**src/rtl/sipo_receiver.sv**
```systemverilog
// Serial-in, parallel-out receiver: assembles LSB-first words and offers them through a
// single-entry valid/ready holding register. Define SIPO_PARITY_EN to add a trailing even-parity bit.
module sipo_receiver #(
  parameter int unsigned WIDTH = 8
) (
  input  logic             clk,
  input  logic             rst_n,
  input  logic             serial_in,
  input  logic             serial_valid,
  input  logic             frame_start,
  output logic [WIDTH-1:0] data_out,
  output logic             data_valid,
  input  logic             data_ready,
  output logic             overrun,
  input  logic             overrun_clr,
  output logic             busy,
  output logic             parity_err
);

`ifdef SIPO_PARITY_EN
  localparam int unsigned FRAME = WIDTH + 1;
  localparam int unsigned SHW   = WIDTH;
`else
  // Without parity the last data bit is taken straight from serial_in, so only WIDTH-1 bits are stored.
  localparam int unsigned FRAME = WIDTH;
  localparam int unsigned SHW   = WIDTH - 1;
`endif
  localparam int unsigned CW = $clog2(WIDTH + 1);
  localparam logic [CW-1:0] LAST = CW'(FRAME - 1);

  typedef enum logic { IDLE, RECV }  rx_state_t;
  typedef enum logic { EMPTY, FULL } hold_state_t;

  rx_state_t        rx_state;
  hold_state_t      hold;
  logic [SHW-1:0]   sh;
  logic [SHW-1:0]   sh_shifted;
  logic [CW-1:0]    cnt;
  logic [WIDTH-1:0] word;
  logic             word_perr;
  logic             complete;
  logic             drain;

  always_comb begin
    sh_shifted = SHW'({serial_in, sh} >> 1);
    complete   = serial_valid && !frame_start && (rx_state == RECV) && (cnt == LAST);
    drain      = (hold == FULL) && data_ready;
`ifdef SIPO_PARITY_EN
    word       = sh;
    word_perr  = ^{serial_in, sh};
`else
    word       = {serial_in, sh};
    word_perr  = 1'b0;
`endif
  end

  always_ff @(posedge clk) begin
    if (!rst_n) begin
      sh         <= '0;
      cnt        <= '0;
      rx_state   <= IDLE;
      hold       <= EMPTY;
      data_out   <= '0;
      data_valid <= 1'b0;
      overrun    <= 1'b0;
      busy       <= 1'b0;
      parity_err <= 1'b0;
    end else begin
      if (serial_valid) begin
        if (frame_start) begin
          // Stale bits of a discarded partial word are flushed out before the new word completes.
          sh       <= sh_shifted;
          cnt      <= CW'(1);
          rx_state <= RECV;
          busy     <= 1'b1;
        end else if (complete) begin
          cnt      <= '0;
          rx_state <= IDLE;
          busy     <= 1'b0;
        end else begin
          sh       <= sh_shifted;
          cnt      <= cnt + CW'(1);
          rx_state <= RECV;
          busy     <= 1'b1;
        end
      end

      if (overrun_clr)
        overrun <= 1'b0;

      // A fresh overrun is assigned after the clear so that it takes priority.
      if (complete) begin
        if ((hold == EMPTY) || drain) begin
          data_out   <= word;
          parity_err <= word_perr;
          hold       <= FULL;
          data_valid <= 1'b1;
        end else begin
          overrun    <= 1'b1;
        end
      end else if (drain) begin
        hold       <= EMPTY;
        data_valid <= 1'b0;
      end
    end
  end

endmodule

```
**config.mk**
```make
export PLATFORM = asap7
export DESIGN_NAME = sipo_receiver
export DESIGN_NICKNAME = d
export VERILOG_FILES = /design/src/rtl/sipo_receiver.sv
export SDC_FILE = /design/constraint.sdc
export NUM_CORES = 1
export LEC_CHECK = 0
export BUFFER_PORTS_ARGS = -buffer_cell BUFx2_ASAP7_75t_R
export CAP_MARGIN = 20
export CORE_UTILIZATION = 59
export CORNER = BC
export CTS_CLUSTER_SIZE = 8
export DETAILED_ROUTE_END_ITERATION = 12
export PLACE_DENSITY = 0.94
export SYNTH_ARGS = -nofsm -noshare
export SYNTH_HDL_FRONTEND = slang
export SYNTH_SLANG_ARGS = --single-unit
```
**constraint.sdc**
```tcl
# times in ps, capacitances in fF
create_clock -name clk -period 370 [get_ports clk]
set_clock_uncertainty 5 [all_clocks]
set_input_delay 92.5 -clock clk [delete_from_list [all_inputs] [get_ports clk]]
set_output_delay 92.5 -clock clk [all_outputs]
set_load 2 [all_outputs]
```
# Yosys cells after proc, flatten, opt, wreduce, memory -nomap -nowiden
# Cells that the tools add are included.
dict set report word_totals {
  register_bits 22
  input_bits 7
  elab_cells 33
}
dict set report classes {
  addsub 1
  eq_ne 3
  mux 12
  bitwise_logic 1
  n_reduce_logical 10
}
# op count
set op_table {}
lappend op_table {{7-bit 2-to-1 mux} 2}
lappend op_table {{1-bit 2-to-1 mux} 8}
lappend op_table {{4-bit 2-to-1 mux} 2}
lappend op_table {{2-bit AND reduction} 3}
lappend op_table {{4-bit by 1-bit adder with 4-bit output, second input constant} 1}
lappend op_table {{4-bit by 3-bit == test with 1-bit output, second input constant} 1}
lappend op_table {{1-bit logical AND} 4}
lappend op_table {{2-bit by 1-bit inequality test with 1-bit output, second input constant} 1}
lappend op_table {{2-bit inequality test, second input constant} 1}
lappend op_table {{2-bit nonzero test} 1}
lappend op_table {{1-bit zero test} 1}
lappend op_table {{1-bit logical OR} 1}
lappend op_table {{1-bit NOT} 1}

# Longest topological paths before layout
# Gate-level depths: netlist of the first run.
dict set report logic_depth {
  depth_word 6
  ltp_mapped 6
}

# Least setup slack after synthesis of the first run
# OpenSTA, ideal clock, no wires.
dict set report synth_timing {
  kind {in2reg}
  start {input serial_valid}
  end {register sh[2]}
  t_arrival_ps 202.4
  required_ps 354.9
  setup_slack_ps 152.5
  stages 6
  path_buffers 2
  path_cell_list {BUFx6f -> INVx1 -> OR5x1 -> BUFx6f -> AO21x1 -> OA211x2}
}
dict set report synth_via {
  elab_chain_len 5
}
# element line
set synth_lines {}
lappend synth_lines {{start: declaration} 9} ;# input logic serial_valid,
lappend synth_lines {{1-bit logical AND (3 in a row)} 46} ;# complete = serial_valid && !frame_start && (rx_state == RECV) && (cnt == LAST);
lappend synth_lines {{2-bit inequality test (no line)} n/a}
lappend synth_lines {{2-bit AND reduction (no line) (*)} n/a}
lappend synth_lines {{end signal: assignment} 72} ;# sh <= sh_shifted;
lappend synth_lines {{end signal: assignment} 81} ;# sh <= sh_shifted;
lappend synth_lines {{end: declaration} 36} ;# logic [SHW-1:0] sh;
# Mark *: on every way between the ends. The rest lies on a longest branch, timed or not.
# A chain may end at the register's enable or synchronous reset.

# Worst setup path after layout of the first run
dict set report layout_timing {
  start {input serial_valid}
  end {register sh[3]}
}
# The elaborated chain is that of the path after synthesis.

==> flow_metrics.env, run 1 <==
export IMPL_place_inst=154
export IMPL_cp_top_family="simple AND/OR/NAND/NOR gates"
export IMPL_endpoint_kind="flip-flop"
export IMPL_ir_drop_mv=3.888
export IMPL_detail_route_antenna_nets=0
export IMPL_yosysTopAreaCell="DFFHQNx1"
export IMPL_setup_tns_ps=0
export IMPL_arrival_ps=246
export IMPL_rows=17
export IMPL_crit_cells=5
export IMPL_cts_made_buffers=3
export IMPL_clk_pin_slew_ps=27
export IMPL_synth_cells=110
export IMPL_path_cells="BUFx2 > INVx1 > OR5x1 > NAND2x2 > OA211x2"
export IMPL_drive_above_1_share_pct=38.71
export IMPL_critPathLaunchType="input port"
export IMPL_routed_wl_m4_um=17
export IMPL_seq_area_um2=6.415
export IMPL_die_area_um2=47.58
export IMPL_setup_viol=0
export IMPL_p_leak_uw=0.009798
export IMPL_die_w_um=6.898
export IMPL_worstSetupStartpoint="serial_valid"
export IMPL_wl_m3_um=119
export IMPL_holdWs_ps=43.20
export IMPL_boundaryPins=19
export IMPL_core_um2=22.31
export IMPL_hold_class="flip-flop to flip-flop"
export IMPL_drtIter0Drc=8
export IMPL_r2r_start="cnt[1]$_SDFFE_PN0P_"
export IMPL_root_buffer="BUFx2"
export IMPL_routed_wl_um=232
export IMPL_dp_hpwl_um=174.9
export IMPL_cts_tree="done"
export IMPL_syn_nets=117
export IMPL_globalplace_congestion=0.4821
export IMPL_grt_use_total_pct=6.225
export IMPL_worstSetupEndpoint="sh[3]$_SDFFE_PN0P_"
export IMPL_multi_input_area_um2=6.007
export IMPL_max_cap_violations=0
export IMPL_crit_type="input port to flip-flop"
export IMPL_synth_area_um2=14.16
export IMPL_cts_sinks=22
export IMPL_drc=0
export IMPL_rr_endpoint="sh[1]$_SDFFE_PN0P_"
export IMPL_hold_violations=0
export IMPL_maxSlewHeadroom_pct=82.35
export IMPL_grt_overflow_total=0
export IMPL_die_h_um=6.898
export IMPL_clk_latency_ps=35
export IMPL_crit_slowest_cell="OR5x1"
export IMPL_routedWlPerCell_um=1.468
export IMPL_floorplan_initialDensity_pct=63.46
export IMPL_r2r_setup_slack_ps=166
export IMPL_vias=1023
export IMPL_cts_resized=0
export IMPL_synth_seq_cells=22
export IMPL_firstDrtPassIters=2
export IMPL_yosysSeqAreaShare_pct=45.31
export IMPL_synth_area_leaders="DFFHQNx1 45%, OA211x2 14%, AO21x1 11%"
export IMPL_cp_required_ps=392
export IMPL_critPathBufInv=2
export IMPL_drv_slew=0
export IMPL_syn_avg_cell_area_um2=0.1287
export IMPL_cts_setup_buffers=0
export IMPL_max_freq_mhz=4457
export IMPL_grt_start_max_net_pins=23
export IMPL_cp_max_fo=17
export IMPL_clk_path_buf_depth=2
export IMPL_syn_to_final_growth_pct=12.98
export IMPL_synth_cell_types=20
export IMPL_place_ws_ps=107.3
export IMPL_ys_warn_count=1
export IMPL_io_buffers=17
export IMPL_finalCritPeriodShare_pct=60.64
export IMPL_status="finished, final reports clean"
export IMPL_period_needed_ps=224.4
export IMPL_worst_pin_slew_ps=56.49
export IMPL_nets=132
export IMPL_p_per_area_mw_per_mm2=9585
export IMPL_critical_path_max_stage_delay_ps=55
export IMPL_antenna_diode_count=0
export IMPL_fin_cells=158
export IMPL_holdBufCountCts=0
export IMPL_viasPerCell=6.475
export IMPL_m2_length_um=84
export IMPL_reg2reg_depth=4
export IMPL_rsz0062_at_grt="false"
export IMPL_cts_max_level=1
export IMPL_grt_pass1_wl_um=404
export IMPL_fillers=106
export IMPL_yosysTopAreaCellShare_pct=45.31
export IMPL_setup_ws_ps=145.6
export IMPL_grt_pass1_vias=987
[where the power goes]
group	switching, uW	internal [uW]	leakage [uW]
Clock	27.8	17.6	0.000217
Sequential	1.78	91.8	0.00359
Combinational	7.76	6.61	0.00599
[sequential cells by signal, summed over array words and instances (netlist names)]
name / count
cnt: 4
data_out: 8
hold: 1
overrun: 1
rx_state: 1
sh: 7
[logic make-up (layout without fill, tap and decap cells)]
family	count (synthesis)	count (layout)	synth area share (%)
AO/OA/AOI/OAI	40	40	29.25
buffers and inverters	29	43	11.95
flip-flops	22	22	45.31
other	1	1	0.3090
AND/OR/NAND/NOR	18	18	13.18
[stage by stage]
step | instance area, um^2 | utilization (%) | total power [uW]
floorplan | 14.16 | - | 109.4
global placement | 15.66 | 70.20 | 110.7
detailed placement | 15.66 | 70.20 | 111.3
CTS | 15.99 | 71.70 | 153.0
global route | 15.99 | 71.70 | 155.7
finish | 15.99 | 71.70 | 153.3
[placed cells by master, fill, tap and decap left out, drive strengths merged]
master / instances
OA211: 17
NOR2: 3
OR3: 3
AND5: 2
BUF: 21
TIELO: 1
OR5: 2
OA21: 4
NOR3: 1
OAI21: 1
AND4: 2
OR2: 2
INV: 22
NAND2: 1
OAI22: 1
AO21: 17
AND2: 2
DFFHQN: 22
[worst min-delay path by stage]
stage | end | start | cells after the start | slack [ps]
after floorplan | overrun$_SDFF_PN0_ | overrun$_SDFF_PN0_ | 2 | 41
after global placement | overrun$_SDFF_PN0_ | overrun$_SDFF_PN0_ | 2 | 43
after detailed placement | overrun$_SDFF_PN0_ | overrun$_SDFF_PN0_ | 2 | 42
after CTS | overrun$_SDFF_PN0_ | overrun$_SDFF_PN0_ | 2 | 43
after global routing | overrun$_SDFF_PN0_ | overrun$_SDFF_PN0_ | 2 | 45
final | overrun$_SDFF_PN0_ | overrun$_SDFF_PN0_ | 2 | 43
[routing by layer]
metal	vias to the layer above	global-route usage, %	part of all wire [%]
M1	404	-	-
M2	534	12.53	36
M3	72	13.39	51
M4	13	1.801	7.3
M5	0	2.364	4.7
M6	0	0	0
M7	-	0	0
[final cells by class]
cell class	instances	area share [%]
Clock buffer	4	2.097
Inverter	22	6.016
Multi-Input combinational cell	58	37.56
Sequential cell	22	40.11
Tap cell	34	6.199
Tie cell	1	0.2735
Timing Repair Buffer	17	7.748
[tightest hold or removal path: cells and delay by family, from the launching register on]
| kind | cells | cell delay [ps] |
|---|---|---|
| flip-flops | 1 | 42 |
| AO/OA/AOI/OAI | 1 | 8 |
| AND/OR/NAND/NOR | 1 | 13 |
[cells in the mapped netlist, drive strengths merged]
cell    count
OA21        4
AND2        2
OR5         2
NOR2        3
OA211      17
INV        22
AO21       17
NAND2       1
OAI22       1
BUF         7
TIELO       1
AND5        2
OR3         3
OAI21       1
OR2         2
DFFHQN     22
AND4        2
NOR3        1
Note: power is estimated with default switching activity, not from simulation.
==> run 2, diff against run 1 <==
--- a/config.mk
+++ b/config.mk
@@ -5,13 +5,14 @@
 export SDC_FILE = /design/constraint.sdc
 export NUM_CORES = 1
 export LEC_CHECK = 0
+export ABC_AREA = 1
 export BUFFER_PORTS_ARGS = -buffer_cell BUFx2_ASAP7_75t_R
 export CAP_MARGIN = 20
-export CORE_UTILIZATION = 59
+export CORE_UTILIZATION = 56
 export CORNER = BC
 export CTS_CLUSTER_SIZE = 8
 export DETAILED_ROUTE_END_ITERATION = 12
-export PLACE_DENSITY = 0.94
+export PLACE_DENSITY = 0.9
 export SYNTH_ARGS = -nofsm -noshare
 export SYNTH_HDL_FRONTEND = slang
 export SYNTH_SLANG_ARGS = --single-unit
==> constraint.sdc (replaced) <==
# times in ps, capacitances in fF
create_clock -name clk -period 210 [get_ports clk]
set_clock_uncertainty 5 [all_clocks]
set_input_delay 52.5 -clock clk [delete_from_list [all_inputs] [get_ports clk]]
set_output_delay 52.5 -clock clk [all_outputs]
set_load 2 [all_outputs]
==> run 2 against run 1 <==
  * Sequential power grew 77%
  * Combinational power rose to 2.7 times the previous value
  * First-iteration DRC count did not move
  * Design area rose by 18%
  * Die area rose by 17%
  * Via count down 6.3%
  * Utilization fell by 3.4 points
  * Largest cell class is now multi-input gates
==> flow_metrics.env, run 2 <==
export IMPL_layout_commonest_cell="INVx1"
export IMPL_layout_common_cells="23 x INVx1, 22 x DFFHQNx1, 20 x BUFx2"
export IMPL_die_h_um=7.462
export IMPL_root_buffer="BUFx2"
export IMPL_power_switching_uw=76.16
export IMPL_fin_cells=186
export IMPL_period_needed_ps=186.1
export IMPL_fin_total_pwr_uw=283.8
export IMPL_worst_pin_slew_ps=52.59
export IMPL_internal_power_uw=207.7
export IMPL_die_area_um2=55.68
export IMPL_drive_above_1_share_pct=39.86
export IMPL_syn_to_final_growth_pct=13.26
export IMPL_syn_nets=137
export IMPL_hp_start="serial_in"
export IMPL_critPathLaunchType="flip-flop"
export IMPL_place_inst=182
export IMPL_cts_made_buffers=3
export IMPL_antenna_diode_count=0
export IMPL_max_freq_mhz=5373
export IMPL_routed_wl_um=217
export IMPL_cts_sinks=22
export IMPL_place_ws_ps=7.211
export IMPL_yosysSeqAreaShare_pct=38.39
export IMPL_syn_avg_cell_area_um2=0.1285
export IMPL_worstSetupStartpoint="cnt[0]$_SDFFE_PN0P_"
export IMPL_boundaryPins=19
export IMPL_grt_pass1_wl_um=397
export IMPL_synthXorXnorAreaFrac_pct=0
export IMPL_grt_start_max_net_pins=16
export IMPL_cp_required_ps=233
export IMPL_arrival_ps=209
export IMPL_synth_cell_types=22
export IMPL_cts_resized=0
export IMPL_fillers=138
export IMPL_synth_comb_area_leader="simple AND/OR/NAND/NOR gates"
export IMPL_cp_max_fo=15
export IMPL_cts_tree="done"
export IMPL_drc=0
export IMPL_nets=156
export IMPL_status="finished, final reports clean"
export IMPL_max_cap_violations=0
export IMPL_maxSlewHeadroom_pct=83.56
export IMPL_io_buffers=17
export IMPL_synth_area_um2=16.71
export IMPL_crit_type="flip-flop to flip-flop"
export IMPL_comb_power_share_pct=13.5
export IMPL_cts_max_level=1
export IMPL_firstDrtPassIters=2
export IMPL_setup_ws_ps=23.88
export IMPL_r2r_start="cnt[0]$_SDFFE_PN0P_"
export IMPL_clk_path_buf_depth=2
export IMPL_dp_hpwl_um=182.6
export IMPL_rows=19
export IMPL_rsz0062_at_grt="false"
export IMPL_drv_slew=0
export IMPL_synth_area_leaders="DFFHQNx1 38%, OAI21x1 11%, NOR2x2 8.7%"
export IMPL_setup_viol=0
export IMPL_p_seq_share_pct=58.6
export IMPL_cts_setup_buffers=0
export IMPL_ys_top_cells_by_count="23 x INVx1, 22 x DFFHQNx1, 16 x OAI21x1"
export IMPL_core_um2=27.70
export IMPL_hold_class="input port to flip-flop"
export IMPL_p_clk_share_pct=28.0
export IMPL_p_leak_uw=0.01139
export IMPL_p_per_area_mw_per_mm2=15000
export IMPL_holdBufCountCts=0
export IMPL_synth_most_common_cell="INVx1"
export IMPL_finalCritPeriodShare_pct=88.63
export IMPL_grt_pass1_vias=993
export IMPL_grt_overflow_total=0
export IMPL_detail_route_antenna_nets=0
export IMPL_hold_violations=0
export IMPL_synth_cells=130
export IMPL_ir_drop_mv=6.668
export IMPL_drtIter0Drc=8
export IMPL_endpoint_kind="flip-flop"
export IMPL_setup_tns_ps=0
export IMPL_routedWlPerCell_um=1.167
export IMPL_synth_compound_area_share_pct=17.28
export IMPL_synth_seq_cells=22
export IMPL_grt_use_total_pct=5.386
export IMPL_ys_warn_count=1
export IMPL_largest_reg_flops=8
export IMPL_globalplace_congestion=0.5029
export IMPL_synthSimpleGateAreaFrac_pct=32.98
export IMPL_floorplan_initialDensity_pct=60.32
export IMPL_yosysTopAreaCell="DFFHQNx1"
export IMPL_clk_latency_ps=36
export IMPL_viasPerCell=5.156
export IMPL_synthAdderAreaFrac_pct=0
export IMPL_top_regs="data_out: 8 flops, sh: 7 flops, cnt: 4 flops"
export IMPL_synth_flop_cell="DFFHQNx1"
export IMPL_clk_pin_slew_ps=28
export IMPL_largest_register="data_out"
export IMPL_p_sw_share_pct=26.83
export IMPL_holdWs_ps=27.29
export IMPL_yosysTopAreaCellShare_pct=38.39
export IMPL_async_flop_share_pct=0
export IMPL_vias=959
export IMPL_die_w_um=7.462
run 2: path summary, 6_finish.rpt:
path	endpoint	slack, ps	cells after the start
max reg2reg	sh[2]$_SDFFE_PN0P_	24	7
max	sh[2]$_SDFFE_PN0P_	24	7
min	sh[6]$_SDFFE_PN0P_	27	3
min reg2reg	cnt[3]$_SDFFE_PN0P_	34	1
run 2: through the flow:
| stage | utilization, % | instance area, um^2 |
|---|---|---|
| 2_1_floorplan | - | 16.71 |
| 3_3_place_gp | 67.11 | 18.59 |
| 3_5_place_dp | 67.11 | 18.59 |
| 4_1_cts | 68.32 | 18.92 |
| 5_1_grt | 68.32 | 18.92 |
| 6_report | 68.32 | 18.92 |
run 2: cell type report:
| cell class | count | area [um^2] | share of cell area [%] |
|---|---|---|---|
| inverters | 25 | 1.123 | 5.932 |
| repair buffers | 20 | 1.502 | 7.935 |
| multi-input cells | 76 | 8.398 | 44.38 |
| well taps | 38 | 1.108 | 5.855 |
| flip-flops and latches | 22 | 6.415 | 33.90 |
| tie cells | 1 | 0.04374 | 0.2311 |
| clock buffers | 4 | 0.3353 | 1.772 |
run 2: worst max-delay path, stage by stage (launching register included):
cell and delay (ps):
DFFHQNx1 55, NOR2x2 20, INVx2 13, NOR2x2 12, NAND2x2 15, NAND2x2 23, AND2x2 26, NOR2x2 7
run 2: logic make-up after synthesis:
| family | count (synthesis) |
|---|---|
| simple gates | 51 |
| other cells | 1 |
| compound gates | 25 |
| flops | 22 |
| buf+inv | 31 |
run 2: power by group through the flow:
| stage | logic, uW | registers (uW) | clock network, uW |
|---|---|---|---|
| after CTS | 38.4 | 166 | 81.7 |
| after floorplan | 36.1 | 172 | 0 |
| final | 38.3 | 166 | 79.3 |
| after global placement | 37.7 | 172 | 0 |
| after detailed placement | 38.3 | 172 | 0 |
| after global routing | 40.0 | 167 | 84.9 |
run 2: per-layer routing:
metal / share of wire [%] / wire [um] / global-route usage (%)
M2: 41 / 89 / 11.29
M3: 49 / 106 / 10.78
M4: 4.6 / 10 / 1.594
M5: 5.1 / 11 / 2.661
M6: 0 / 0 / 0
M7: 0 / 0 / 0
==> run 3, diff against run 2 <==
--- a/config.mk
+++ b/config.mk
@@ -6,13 +6,13 @@
 export NUM_CORES = 1
 export LEC_CHECK = 0
 export ABC_AREA = 1
-export BUFFER_PORTS_ARGS = -buffer_cell BUFx2_ASAP7_75t_R
 export CAP_MARGIN = 20
-export CORE_UTILIZATION = 56
+export CORE_UTILIZATION = 61
 export CORNER = BC
 export CTS_CLUSTER_SIZE = 8
 export DETAILED_ROUTE_END_ITERATION = 12
-export PLACE_DENSITY = 0.9
+export DONT_BUFFER_PORTS = 1
+export PLACE_DENSITY = 0.89
 export SYNTH_ARGS = -nofsm -noshare
 export SYNTH_HDL_FRONTEND = slang
 export SYNTH_SLANG_ARGS = --single-unit
==> run 3 against run 2 <==
  * Hold slack lost 17 ps
  * Largest power group unchanged
  * Count of clock-buffer cells in the layout down 1
  * Global-route usage grew 0.20 points
  * Combinational power is 24% lower
  * Highest routed layer unchanged
  * Routed wire length grew 0.46%
==> flow_metrics.env, run 3 (synthesis gave the netlist of run 2 again) <==
export IMPL_hold_class="input port to flip-flop"
export IMPL_worst_pin_slew_ps=128.3
export IMPL_reg2reg_depth=5
export IMPL_largest_register="data_out"
export IMPL_dp_hpwl_um=176.8
export IMPL_boundaryPins=19
export IMPL_max_cap_violations=0
export IMPL_critPathLaunchType="flip-flop"
export IMPL_die_area_um2=52.32
export IMPL_vias=925
export IMPL_top_regs="data_out: 8 flops, sh: 7 flops, cnt: 4 flops"
export IMPL_floorplan_initialDensity_pct=62.83
export IMPL_period_needed_ps=194.1
export IMPL_holdWs_ps=9.847
export IMPL_worstSetupEndpoint="data_out[3]$_SDFFE_PN0P_"
export IMPL_cts_setup_buffers=0
export IMPL_largest_reg_flops=8
export IMPL_worstSetupStartpoint="cnt[0]$_SDFFE_PN0P_"
export IMPL_cp_required_ps=232
export IMPL_drc=0
export IMPL_cts_made_buffers=3
export IMPL_cp_max_fo=14
export IMPL_max_freq_mhz=5151
export IMPL_grt_start_max_net_pins=20
export IMPL_routedWlPerCell_um=1.313
export IMPL_io_buffers=0
export IMPL_cts_tree="done"
export IMPL_rsz0062_at_grt="false"
export IMPL_ir_drop_mv=6.806
export IMPL_globalplace_congestion=0.4672
export IMPL_drv_slew=0
export IMPL_crit_type="flip-flop to flip-flop"
export IMPL_finalCritPeriodShare_pct=92.45
export IMPL_r2r_start="cnt[0]$_SDFFE_PN0P_"
export IMPL_die_w_um=7.233
export IMPL_arrival_ps=216
export IMPL_hold_violations=0
export IMPL_syn_to_final_growth_pct=4.012
export IMPL_fin_total_pwr_uw=270.5
export IMPL_p_leak_uw=0.01012
export IMPL_nets=136
export IMPL_drive_above_1_share_pct=30.47
export IMPL_status="finished, final reports clean"
export IMPL_grt_pass1_vias=907
export IMPL_rr_endpoint="data_out[3]$_SDFFE_PN0P_"
export IMPL_r2r_setup_slack_ps=16
export IMPL_p_per_area_mw_per_mm2=15560
export IMPL_cts_max_level=1
export IMPL_rows=19
export IMPL_setup_tns_ps=0
export IMPL_detail_route_antenna_nets=0
export IMPL_grt_use_total_pct=5.583
export IMPL_clk_path_buf_depth=2
export IMPL_fin_util_pct=65.35
export IMPL_fin_cells=166
export IMPL_core_um2=26.59
export IMPL_cts_sinks=22
export IMPL_clk_pin_slew_ps=31
export IMPL_clk_latency_ps=37
export IMPL_root_buffer="BUFx2"
export IMPL_holdBufCountCts=0
export IMPL_drtIter0Drc=4
export IMPL_fillers=133
export IMPL_place_inst=162
export IMPL_grt_overflow_total=0
export IMPL_grt_pass1_wl_um=371
export IMPL_firstDrtPassIters=3
export IMPL_layout_commonest_cell="INVx1"
export IMPL_antenna_diode_count=0
export IMPL_endpoint_kind="flip-flop"
export IMPL_setup_viol=0
export IMPL_cts_resized=0
export IMPL_viasPerCell=5.572
export IMPL_layout_common_cells="23 x INVx1, 22 x DFFHQNx1, 16 x OAI21x1"
export IMPL_die_h_um=7.233
export IMPL_routed_wl_um=218
export IMPL_maxSlewHeadroom_pct=59.90
-- run 3: area by class of cell --
class                      instances  area, um^2  area share, %
tap                               38       1.108          6.376
inverter                          25       1.123          6.460
multi-input combinational         76       8.398          48.32
clock buffer                       3      0.2187          1.258
sequential                        22       6.415          36.91
tie                                1     0.04374         0.2517
clock inverter                     1     0.07290         0.4195
-- run 3: worst min path at each step --
| stage | cells after the start | startpoint | to |
|---|---|---|---|
| finish | 2 | serial_in | sh[6]$_SDFFE_PN0P_ |
| CTS | 2 | rst_n | sh[3]$_SDFFE_PN0P_ |
| floorplan | 1 | cnt[3]$_SDFFE_PN0P_ | cnt[3]$_SDFFE_PN0P_ |
| global placement | 1 | cnt[3]$_SDFFE_PN0P_ | cnt[3]$_SDFFE_PN0P_ |
| detailed placement | 1 | cnt[3]$_SDFFE_PN0P_ | cnt[3]$_SDFFE_PN0P_ |
| global route | 2 | rst_n | data_out[5]$_SDFFE_PN0P_ |
-- run 3: where the power goes --
part           total (uW)  leakage [uW]  internal (uW)  switching [uW]
Clock                75.2      0.000179           22.3            52.8
Combinational        29.1       0.00635           11.9            17.2
Sequential            166       0.00359            162            4.54
-- run 3: metrics by stage --
step | setup WS [ps] | cell area [um^2]
3_5_place_dp | 16.42 | 17.09
2_1_floorplan | 29.26 | 16.71
6_report | 15.86 | 17.38
3_3_place_gp | 19.58 | 17.09
4_1_cts | 15.74 | 17.38
5_1_grt | 7.622 | 17.38
-- run 3: routing by layer --
layer	wire length, um	up-vias	global-route usage, %	part of all wire (%)
M1	-	384	-	-
M2	76	491	11.23	35
M3	109	34	11.30	50
M4	17	16	2.275	7.8
M5	15	0	2.575	6.9
M6	0	0	0	0
M7	0	-	0	0
-- run 3: critical path, stage by stage, from the launching register on --
cell and delay (ps):
DFFHQNx1 55, NOR2x2 20, NAND2x1 17, AOI211x1 38, AND2x2 38, NOR2x1 9
